===== src/rtl/addsub_pkg.sv =====
// rtl/addsub_pkg.sv - shared op encoding and result flag layout for the pipelined adder/subtractor
// Contents:
//   OP_ADD / OP_SUB : encoding of the operation input
//   flags_t         : registered result flags (carry, overflow, zero)
package addsub_pkg;

   localparam logic OP_ADD = 1'b0;
   localparam logic OP_SUB = 1'b1;

   typedef struct packed {
      logic carry;
      logic overflow;
      logic zero;
   } flags_t;

endpackage


===== src/rtl/pipelined_addsub_if.sv =====
// rtl/pipelined_addsub_if.sv - operand/result handshake bundle for pipelined_addsub
// Signals:
//   in_valid, in_ready, a, b, operation        : operand side (master drives, slave accepts)
//   out_valid, out_ready, sum, carry,
//   overflow, zero                             : result side (slave drives, master consumes)
// Modports: master = producer/consumer around the block, slave = the block itself.
interface pipelined_addsub_if #(
   parameter int W = 64
);

   logic         in_valid;
   logic         in_ready;
   logic [W-1:0] a;
   logic [W-1:0] b;
   logic         operation;
   logic         out_valid;
   logic         out_ready;
   logic [W-1:0] sum;
   logic         carry;
   logic         overflow;
   logic         zero;

   modport master (
      output in_valid, a, b, operation, out_ready,
      input  in_ready, out_valid, sum, carry, overflow, zero
   );

   modport slave (
      input  in_valid, a, b, operation, out_ready,
      output in_ready, out_valid, sum, carry, overflow, zero
   );

endinterface


===== src/rtl/addsub_slice.sv =====
// rtl/addsub_slice.sv - combinational SW-bit add slice with carry-in
// Ports:
//   a_i, b_i   : slice operands (b_i already inverted for subtract)
//   cin_i      : carry into the slice
//   sum_o      : slice sum
//   cout_o     : carry out of the slice MSB
//   msb_cin_o  : carry into the slice MSB (used for signed overflow)
module addsub_slice #(
   parameter int SW = 16
) (
   input  logic [SW-1:0] a_i,
   input  logic [SW-1:0] b_i,
   input  logic          cin_i,
   output logic [SW-1:0] sum_o,
   output logic          cout_o,
   output logic          msb_cin_o
);

   assign {cout_o, sum_o} = {1'b0, a_i} + {1'b0, b_i} + {{SW{1'b0}}, cin_i};

   // The MSB sum bit is a ^ b ^ cin, so the carry into it falls out directly.
   assign msb_cin_o = a_i[SW-1] ^ b_i[SW-1] ^ sum_o[SW-1];

endmodule


===== src/rtl/pipelined_addsub.sv =====
// rtl/pipelined_addsub.sv - STAGES-deep pipelined W-bit adder/subtractor with valid/ready flow control
// Ports:
//   clk  : clock, rising edge
//   rst  : synchronous active-high reset
//   bus  : pipelined_addsub_if slave (operands in, result + carry/overflow/zero out)
// Parameters:
//   W      : operand/result width, multiple of STAGES
//   STAGES : number of carry slices and register stages (latency in cycles)
module pipelined_addsub
   import addsub_pkg::*;
#(
   parameter int W      = 64,
   parameter int STAGES = 4
) (
   input  logic              clk,
   input  logic              rst,
   pipelined_addsub_if.slave bus
);

   localparam int SW = W / STAGES;

   if ((STAGES < 1) || (STAGES > W) || ((W % STAGES) != 0)) begin : g_param_check
      $error("pipelined_addsub: W must be a positive multiple of STAGES");
   end

   logic [STAGES-1:0] v_q;
   logic [STAGES-1:0] v_d;
   logic              advance;
   logic [W-1:0]      b_eff;
   logic              cin0;
   logic [W-1:0]      res_q;
   flags_t            flags_q;

   // Single global stall: the whole pipe moves only when the output slot is free or drained.
   assign advance = !v_q[STAGES-1] || bus.out_ready;

   // Subtract as A + ~B + 1 so carry stays exact for B = 0.
   assign b_eff = (bus.operation == OP_ADD) ? bus.b : ~bus.b;
   assign cin0  = (bus.operation == OP_SUB);

   always_comb begin
      v_d = v_q;
      if (advance) begin
         v_d[0] = bus.in_valid;
         for (int k = 1; k < STAGES; k++) begin
            v_d[k] = v_q[k-1];
         end
      end
   end

   always_ff @(posedge clk) begin
      if (rst) begin
         v_q <= '0;
      end else begin
         v_q <= v_d;
      end
   end

   for (genvar k = 0; k < STAGES; k++) begin : g_stage
      localparam int LO = k * SW;
      localparam int HI = LO + SW;

      // Operand bits from this slice upward; lower slices are already consumed.
      logic [W-LO-1:0] op_a;
      logic [W-LO-1:0] op_b;
      logic            s_cin;
      logic [SW-1:0]   s_sum;
      logic            s_cout;
      logic            s_msb_cin;
      // Finished result bits [HI-1:0] once this slice has added.
      logic [HI-1:0]   sum_d;

      if (k == 0) begin : g_src
         assign op_a  = bus.a;
         assign op_b  = b_eff;
         assign s_cin = cin0;
         assign sum_d = s_sum;
      end else begin : g_src
         assign op_a  = g_stage[k-1].g_reg.a_q;
         assign op_b  = g_stage[k-1].g_reg.b_q;
         assign s_cin = g_stage[k-1].g_reg.c_q;
         assign sum_d = {s_sum, g_stage[k-1].g_reg.sum_q};
      end

      addsub_slice #(
         .SW (SW)
      ) u_slice (
         .a_i       (op_a[SW-1:0]),
         .b_i       (op_b[SW-1:0]),
         .cin_i     (s_cin),
         .sum_o     (s_sum),
         .cout_o    (s_cout),
         .msb_cin_o (s_msb_cin)
      );

      if (k < STAGES - 1) begin : g_reg
         logic [W-HI-1:0] a_q;
         logic [W-HI-1:0] b_q;
         logic            c_q;
         logic [HI-1:0]   sum_q;

         // Datapath registers need no reset: the valid bits qualify them.
         always_ff @(posedge clk) begin
            if (advance) begin
               a_q   <= op_a[W-LO-1:SW];
               b_q   <= op_b[W-LO-1:SW];
               c_q   <= s_cout;
               sum_q <= sum_d;
            end
         end
      end else begin : g_out
         always_ff @(posedge clk) begin
            if (rst) begin
               res_q   <= '0;
               flags_q <= '0;
            end else if (advance) begin
               res_q            <= sum_d;
               flags_q.carry    <= s_cout;
               flags_q.overflow <= s_cout ^ s_msb_cin;
               flags_q.zero     <= ~|sum_d;
            end
         end
      end
   end

   assign bus.in_ready  = advance;
   assign bus.out_valid = v_q[STAGES-1];
   assign bus.sum       = res_q;
   assign bus.carry     = flags_q.carry;
   assign bus.overflow  = flags_q.overflow;
   assign bus.zero      = flags_q.zero;

endmodule


===== src/flat_wrapper.sv =====
// flat-port wrapper written by rule: the top's interface ports become plain ports
module pipelined_addsub_flat import addsub_pkg::*;
#(
   parameter int W      = 64,
   parameter int STAGES = 4
)
  (clk, rst, bus_in_valid, bus_a, bus_b, bus_operation, bus_out_ready, bus_in_ready, bus_out_valid, bus_sum, bus_carry, bus_overflow, bus_zero);
  pipelined_addsub_if #(.W(W)) bus_i ();
  input  logic clk;
  input  logic rst;
  input wire logic [$bits(bus_i.in_valid)-1:0] bus_in_valid;
  input wire logic [$bits(bus_i.a)-1:0] bus_a;
  input wire logic [$bits(bus_i.b)-1:0] bus_b;
  input wire logic [$bits(bus_i.operation)-1:0] bus_operation;
  input wire logic [$bits(bus_i.out_ready)-1:0] bus_out_ready;
  output wire logic [$bits(bus_i.in_ready)-1:0] bus_in_ready;
  output wire logic [$bits(bus_i.out_valid)-1:0] bus_out_valid;
  output wire logic [$bits(bus_i.sum)-1:0] bus_sum;
  output wire logic [$bits(bus_i.carry)-1:0] bus_carry;
  output wire logic [$bits(bus_i.overflow)-1:0] bus_overflow;
  output wire logic [$bits(bus_i.zero)-1:0] bus_zero;
  assign bus_i.in_valid = bus_in_valid;
  assign bus_i.a = bus_a;
  assign bus_i.b = bus_b;
  assign bus_i.operation = bus_operation;
  assign bus_i.out_ready = bus_out_ready;
  assign bus_in_ready = bus_i.in_ready;
  assign bus_out_valid = bus_i.out_valid;
  assign bus_sum = bus_i.sum;
  assign bus_carry = bus_i.carry;
  assign bus_overflow = bus_i.overflow;
  assign bus_zero = bus_i.zero;
  pipelined_addsub #(.W(W), .STAGES(STAGES)) u_core (.clk(clk), .rst(rst), .bus(bus_i));
endmodule

===== config.mk =====
export PLATFORM = asap7
export DESIGN_NAME = pipelined_addsub_flat
export DESIGN_NICKNAME = d
export VERILOG_FILES = /design/src/rtl/addsub_pkg.sv /design/src/rtl/pipelined_addsub_if.sv /design/src/rtl/addsub_slice.sv /design/src/rtl/pipelined_addsub.sv /design/src/flat_wrapper.sv
export SDC_FILE = /design/constraint.sdc
export NUM_CORES = 1
export LEC_CHECK = 0
export ABC_AREA = 1
export BUFFER_PORTS_ARGS = -buffer_cell BUFx2_ASAP7_75t_R
export CAP_MARGIN = 10
export CORE_MARGIN = 1.2
export CORE_UTILIZATION = 60
export CORNER = BC
export DETAILED_ROUTE_END_ITERATION = 8
export GPL_ROUTABILITY_DRIVEN = 1
export PLACE_DENSITY = 0.82
export SLEW_MARGIN = 40
export SYNTH_ARGS = -nofsm -noshare
export SYNTH_HDL_FRONTEND = slang
export SYNTH_SLANG_ARGS = --single-unit
export TNS_END_PERCENT = 30

===== constraint.sdc =====
# times in ps, capacitances in fF
create_clock -name clk -period 297 [get_ports clk]
set_input_delay 89.1 -clock clk [delete_from_list [all_inputs] [get_ports clk]]
set_output_delay 89.1 -clock clk [all_outputs]
set_load 1 [all_outputs]

Word level (Yosys, flattened, before mapping)
Cells that the tools add are included.

Output and inout bits: 69. Input port bits: 133. Register bits: 362. Logic and storage cells: 34.

$add $sub $neg: 8. Reductions and logical operators: 4. Mux-type cells: 1. Bitwise operators: 4.

Operators by type and width (count): 16-bit by 16-bit adder with 17-bit output (4); 17-bit by 1-bit adder with 17-bit output (4); 64-bit 2-to-1 mux (1); 64-bit inverter (1); 64-bit OR reduction (1); 1-bit XOR (3); 1-bit logical NOT (2); 1-bit logical OR (1).

Longest topological paths before layout
Depth in word-level cells: 4. Gate-level depth with buffers: 16. Depth with buffers taken out: 16.

Modules after synthesis
Synthesis repeated with hierarchy kept, for this count alone.

Cell total of the unflattened synthesis: 2097. Area total of the unflattened synthesis: 269.249 um^2.

By module, submodules not included: pipelined_addsub (instances 1, area each 204.455 um^2, cells an instance 1497, seq. area each 105.559 um^2); addsub_slice (instances 4, area each 16.198 um^2, cells an instance 150, seq. area each 0.000 um^2).

Worst setup path before layout
No wires, ideal clock.

Kind: flip-flop to flip-flop. Start point: reg u_core.g_stage[2].g_reg.c_q. End point: reg, netlist name u_core.bus.zero. Required time: 282.6 ps. Arrival time: 266.6 ps. Cell stages (with the launch flop): 17. Library setup time: 14.4 ps. Clock period less this slack: 281.0 ps. Path slack: 16.0 ps. Path buffers: 0. Cell sequence: DFFHQNx1 -> INVx1 -> FAx1 -> INVx1 -> FAx1 -> INVx1 -> NAND2x1 -> AOI21x1 -> NAND3x1 -> INVx1 -> OAI21x1 -> NAND2x1 -> NOR2x1 -> NAND2x1 -> NOR2x1 -> NAND3x1 -> AOI21x1.

Longest elaborated chain between the ends: 3.

RTL lines: from (decl) (line pipelined_addsub.sv:99) `logic c_q;`; from (signal assigned) (line pipelined_addsub.sv:107) `c_q <= s_cout;`; 17-bit by 1-bit adder with 17-bit output (line addsub_slice.sv:19) `assign {cout_o, sum_o} = {1'b0, a_i} + {1'b0, b_i} + {{SW{1'b0}}, cin_i};`; 64-bit OR reduction (line pipelined_addsub.sv:120) `flags_q.zero <= ~|sum_d;`; 1-bit logical NOT (line pipelined_addsub.sv:120).

Every way passes these cells. A chain may end at the register's enable or synchronous reset.

Final worst setup path
Start point: reg u_core.v_q[3]. End point: out bus_in_ready.

Longest elaborated chain between the ends: 2.

RTL lines: from (decl) (line pipelined_addsub.sv:26) `logic [STAGES-1:0] v_q;`; from (signal assigned) (line pipelined_addsub.sv:55) `v_q <= v_d;`; 1-bit logical NOT (line pipelined_addsub.sv:35) `assign advance = !v_q[STAGES-1] || bus.out_ready;`; 1-bit logical OR (line pipelined_addsub.sv:35); to (decl) (line flat_wrapper.sv:16) `output wire logic [$bits(bus_i.in_ready)-1:0] bus_in_ready;`.

Every way passes these cells.

==> key figures <==
Outcome
  • Status: completed

Synth
  • Number of distinct library cells after synthesis: 32
  • Synthesis-stage register bit count: 362
  • Synth top area share: ~40%
  • Post-synthesis cell area: ~260 sq um
  • Asr flop ratio synth: 0%
  • Number of nets produced by synthesis: about 2200
  • Cells after synthesis: between 2000 and 2500
  • Commonest register cell after synthesis: DFFHQNx1
  • Area contributors post-synth: DFFHQNx1, AO21x1, NOR2x1
  • Number of synthesis warnings: 1
  • Post-synthesis cell type with the largest combined area: DFFHQNx1
  • Mean instance size in the synthesized netlist: 0.1261 sq um
  • Sequential element share of the synthesized area: 40.01%
  • Leading cell types by count after synthesis: DFFHQNx1, AO21x1, INVx1, NOR2x1, AND2x2
  • Most common cell in the synthesized netlist: DFFHQNx1

Worst setup path
  • Setup Crit Path Kind: reg -> out
  • Maximum fanout count along the critical path: 11
  • Critical Path Sink Type: output pin
  • Arrival time worst endpoint: about 190 ps
  • CP top delay family: flip-flops
  • Critical path, cell by cell: NOR2x2 > INVx3 > BUFx2
  • Type of element launching the critical path: flip-flop
  • Max incr delay on CP: 46 ps
  • Required time worst endpoint: 208 ps
  • Critical path buffers and inverters: 2
  • Critical-path cell with the highest stage delay: DFFHQNx1

Pwr
  • Maximum ir drop on the vdd rail: 8566 uV
  • Power consumption: between 5 and 6 mW
  • Static leakage: 178.4 nW
  • Power density over the cells: 20530 nW/um^2

Route
  • Post-route DRC violation count: 0
  • Routed length per instance: around 1.8 um
  • Number of vias in the routed layout: 16120
  • First-pass detailed-route iteration total: 3
  • Mean number of vias per cell: ~6.5
  • Number of antenna-violating nets in the routed design: 0
  • Total wire length after detailed routing: 4337 um
  • Number of DRC markers in iteration 0: 342

Place
  • Post-DP Area: 280.8 sq um
  • Placer's final routability congestion estimate: around 0.54
  • Buffers added on ports: 201
  • Post-DP HPWL: 3274 um

STA
  • Clock skew after layout: about 6.3 ps
  • Worst-Margin Slew: 189.4 ps
  • Total negative slack for setup checks: 0 ps
  • Number of endpoints with negative hold slack in the final report: 0
  • Clock period minus worst slack: approximately 280 ps
  • Final-layout worst hold slack: 25.82 ps
  • Final Cycle Share: a little over nine tenths
  • Finish-stage setup viols: 0
  • RSZ-0062 raised after global routing: false
  • Relative slew margins: 40.82%
  • Max Freq: 3543 MHz
  • Slew Limit Fails: 0

Clock network
  • Number of sinks on the clock net: approximately 360
  • # resized after CTS: 0
  • Buffers inserted during post-CTS setup optimization: 0
  • Clock-pin slew on the worst setup and hold paths: between 10 and 15 ps
  • Latest clock arrival within the worst-skew pair: 75 ps
  • Clock Tree Root: BUFx4
  • H-Tree Depth: 2
  • Clock tree from TritonCTS: done
  • CTS max path bufs: 3
  • Num CTS Buffers: 42
  • Hold-fix buffer count after cts: 0

Die
  • Die X: 23.37 um
  • Ports placed on the boundary: 202
  • Die ar.: between 500 and 600 sq um
  • Std cell rows: 77
  • Initial standard-cell utilization of the core: 60.72%
  • Area of the core: 434.5 sq um
  • Vertical extent of the die: ~23 um

Global routing
  • Via count of the first global-routing pass: 15760
  • Largest net degree at the start of global routing: 134
  • Total track usage: 9.641%
  • First-pass GRT wire length: between 7000 and 8000 um
  • Overflow left after global routing: 0

Flow run
  • Max-cap violations: 0

Cells and area
  • Fraction of final layout cells sized beyond drive strength 1: between 30% and 40%
  • Final Core Density: about 67%
  • P&R area growth vs syn: 10.36%
  • ANT cells: 0
  • Nets: 2428
  • Area of all placed cells without fillers: 291.1 sq um

Worst hold path
  • Class of the most critical hold timing path: in -> reg
[area by class of cell]
cell class | count | area, sq um
multi-input cells | 1339 | 138.1
inverters | 297 | 13.05
clock inverters | 2 | 0.4228
well taps | 154 | 4.491
fillers | 2269 | 143.3
clock buffers | 69 | 9.637
repair buffers | 246 | 19.93
flip-flops and latches | 362 | 105.6
[report_power, final]
part	internal [mW]	switching, mW	total [mW]
registers	2.43	0.266	2.69
clock network	0.792	0.648	1.44
logic	0.976	0.869	1.85
[registers in the layout, summed over array words and instances, names as in the netlist]
signal / cells
u_core.g_stage.g_reg.sum_q: 96
u_core.bus.carry: 1
u_core.g_stage.g_reg.a_q: 96
u_core.g_stage.g_reg.c_q: 3
u_core.bus.sum: 64
u_core.bus.zero: 1
u_core.v_q: 4
u_core.bus.overflow: 1
u_core.g_stage.g_reg.b_q: 96
[cells by family after synthesis]
| logic type | count (synthesis) | synth area share, % |
|---|---|---|
| AND/OR/NAND/NOR | 570 | 19.33 |
| buffers and inverters | 391 | 7.677 |
| flip-flops | 362 | 40.01 |
| XOR/XNOR | 160 | 9.799 |
| AO/OA/AOI/OAI | 595 | 22.29 |
| adder cells (fa/ha/maj) | 14 | 0.8898 |
[worst reg2reg max path, stage delays in order (launching register included)]
cell and delay, ps:
DFFHQNx1 43, INVx1 14, FAx1 23, INVx1 14, FAx1 23, INVx1 16
NAND2x1 14, AOI21x1 13, NAND3x1 20, INVx1 13, OAI21x1 12, NAND2x1 11
NOR2x1 11, NAND2x1 8, NOR2x1 9, NAND3x1 8, AOI21x1 10
[per-layer routing]
layer	up-vias	wire length (um)	global-route usage [%]
M7	-	0	0
M6	0	0	0
M5	0	175	2.742
M4	186	357	2.832
M3	566	2166	20.46
M2	8455	1637	20.79
M1	6916	-	-
[through the flow]
stage	setup WS [ps]	std cells
3_5_place_dp	-7.496	2397
2_1_floorplan	15.96	2092
5_1_grt	1.274	2469
4_1_cts	9.626	2468
3_3_place_gp	-3.475	2397
6_report	14.72	2469
[worst paths after layout]
| path | startpoint | endpoint | slack, ps | cells past startpoint |
|---|---|---|---|---|
| worst min-delay path | bus_a[53] | u_core.g_stage[0].g_reg.a_q[37] | 26 | 2 |
| worst max register to register | u_core.g_stage[2].g_reg.c_q | u_core.bus.zero | 23 | 16 |
| worst min register to register | u_core.v_q[2] | u_core.v_q[3] | 32 | 1 |
| worst max-delay path | u_core.v_q[3] | bus_in_ready | 15 | 3 |
[cell usage in the layout (no fill, tap or decap), types with 38 or more instances in the layout]
cell type / n
OAI21x1: 47
AND2x2: 135
OA21x2: 121
NAND2x1: 115
AO21x1: 315
XOR2x2: 126
DFFHQNx1: 362
BUFx2: 219
AOI21x1: 90
BUFx8: 38
NOR2x1: 293
INVx1: 294
No activity file was read; power rests on OpenSTA's default activity.
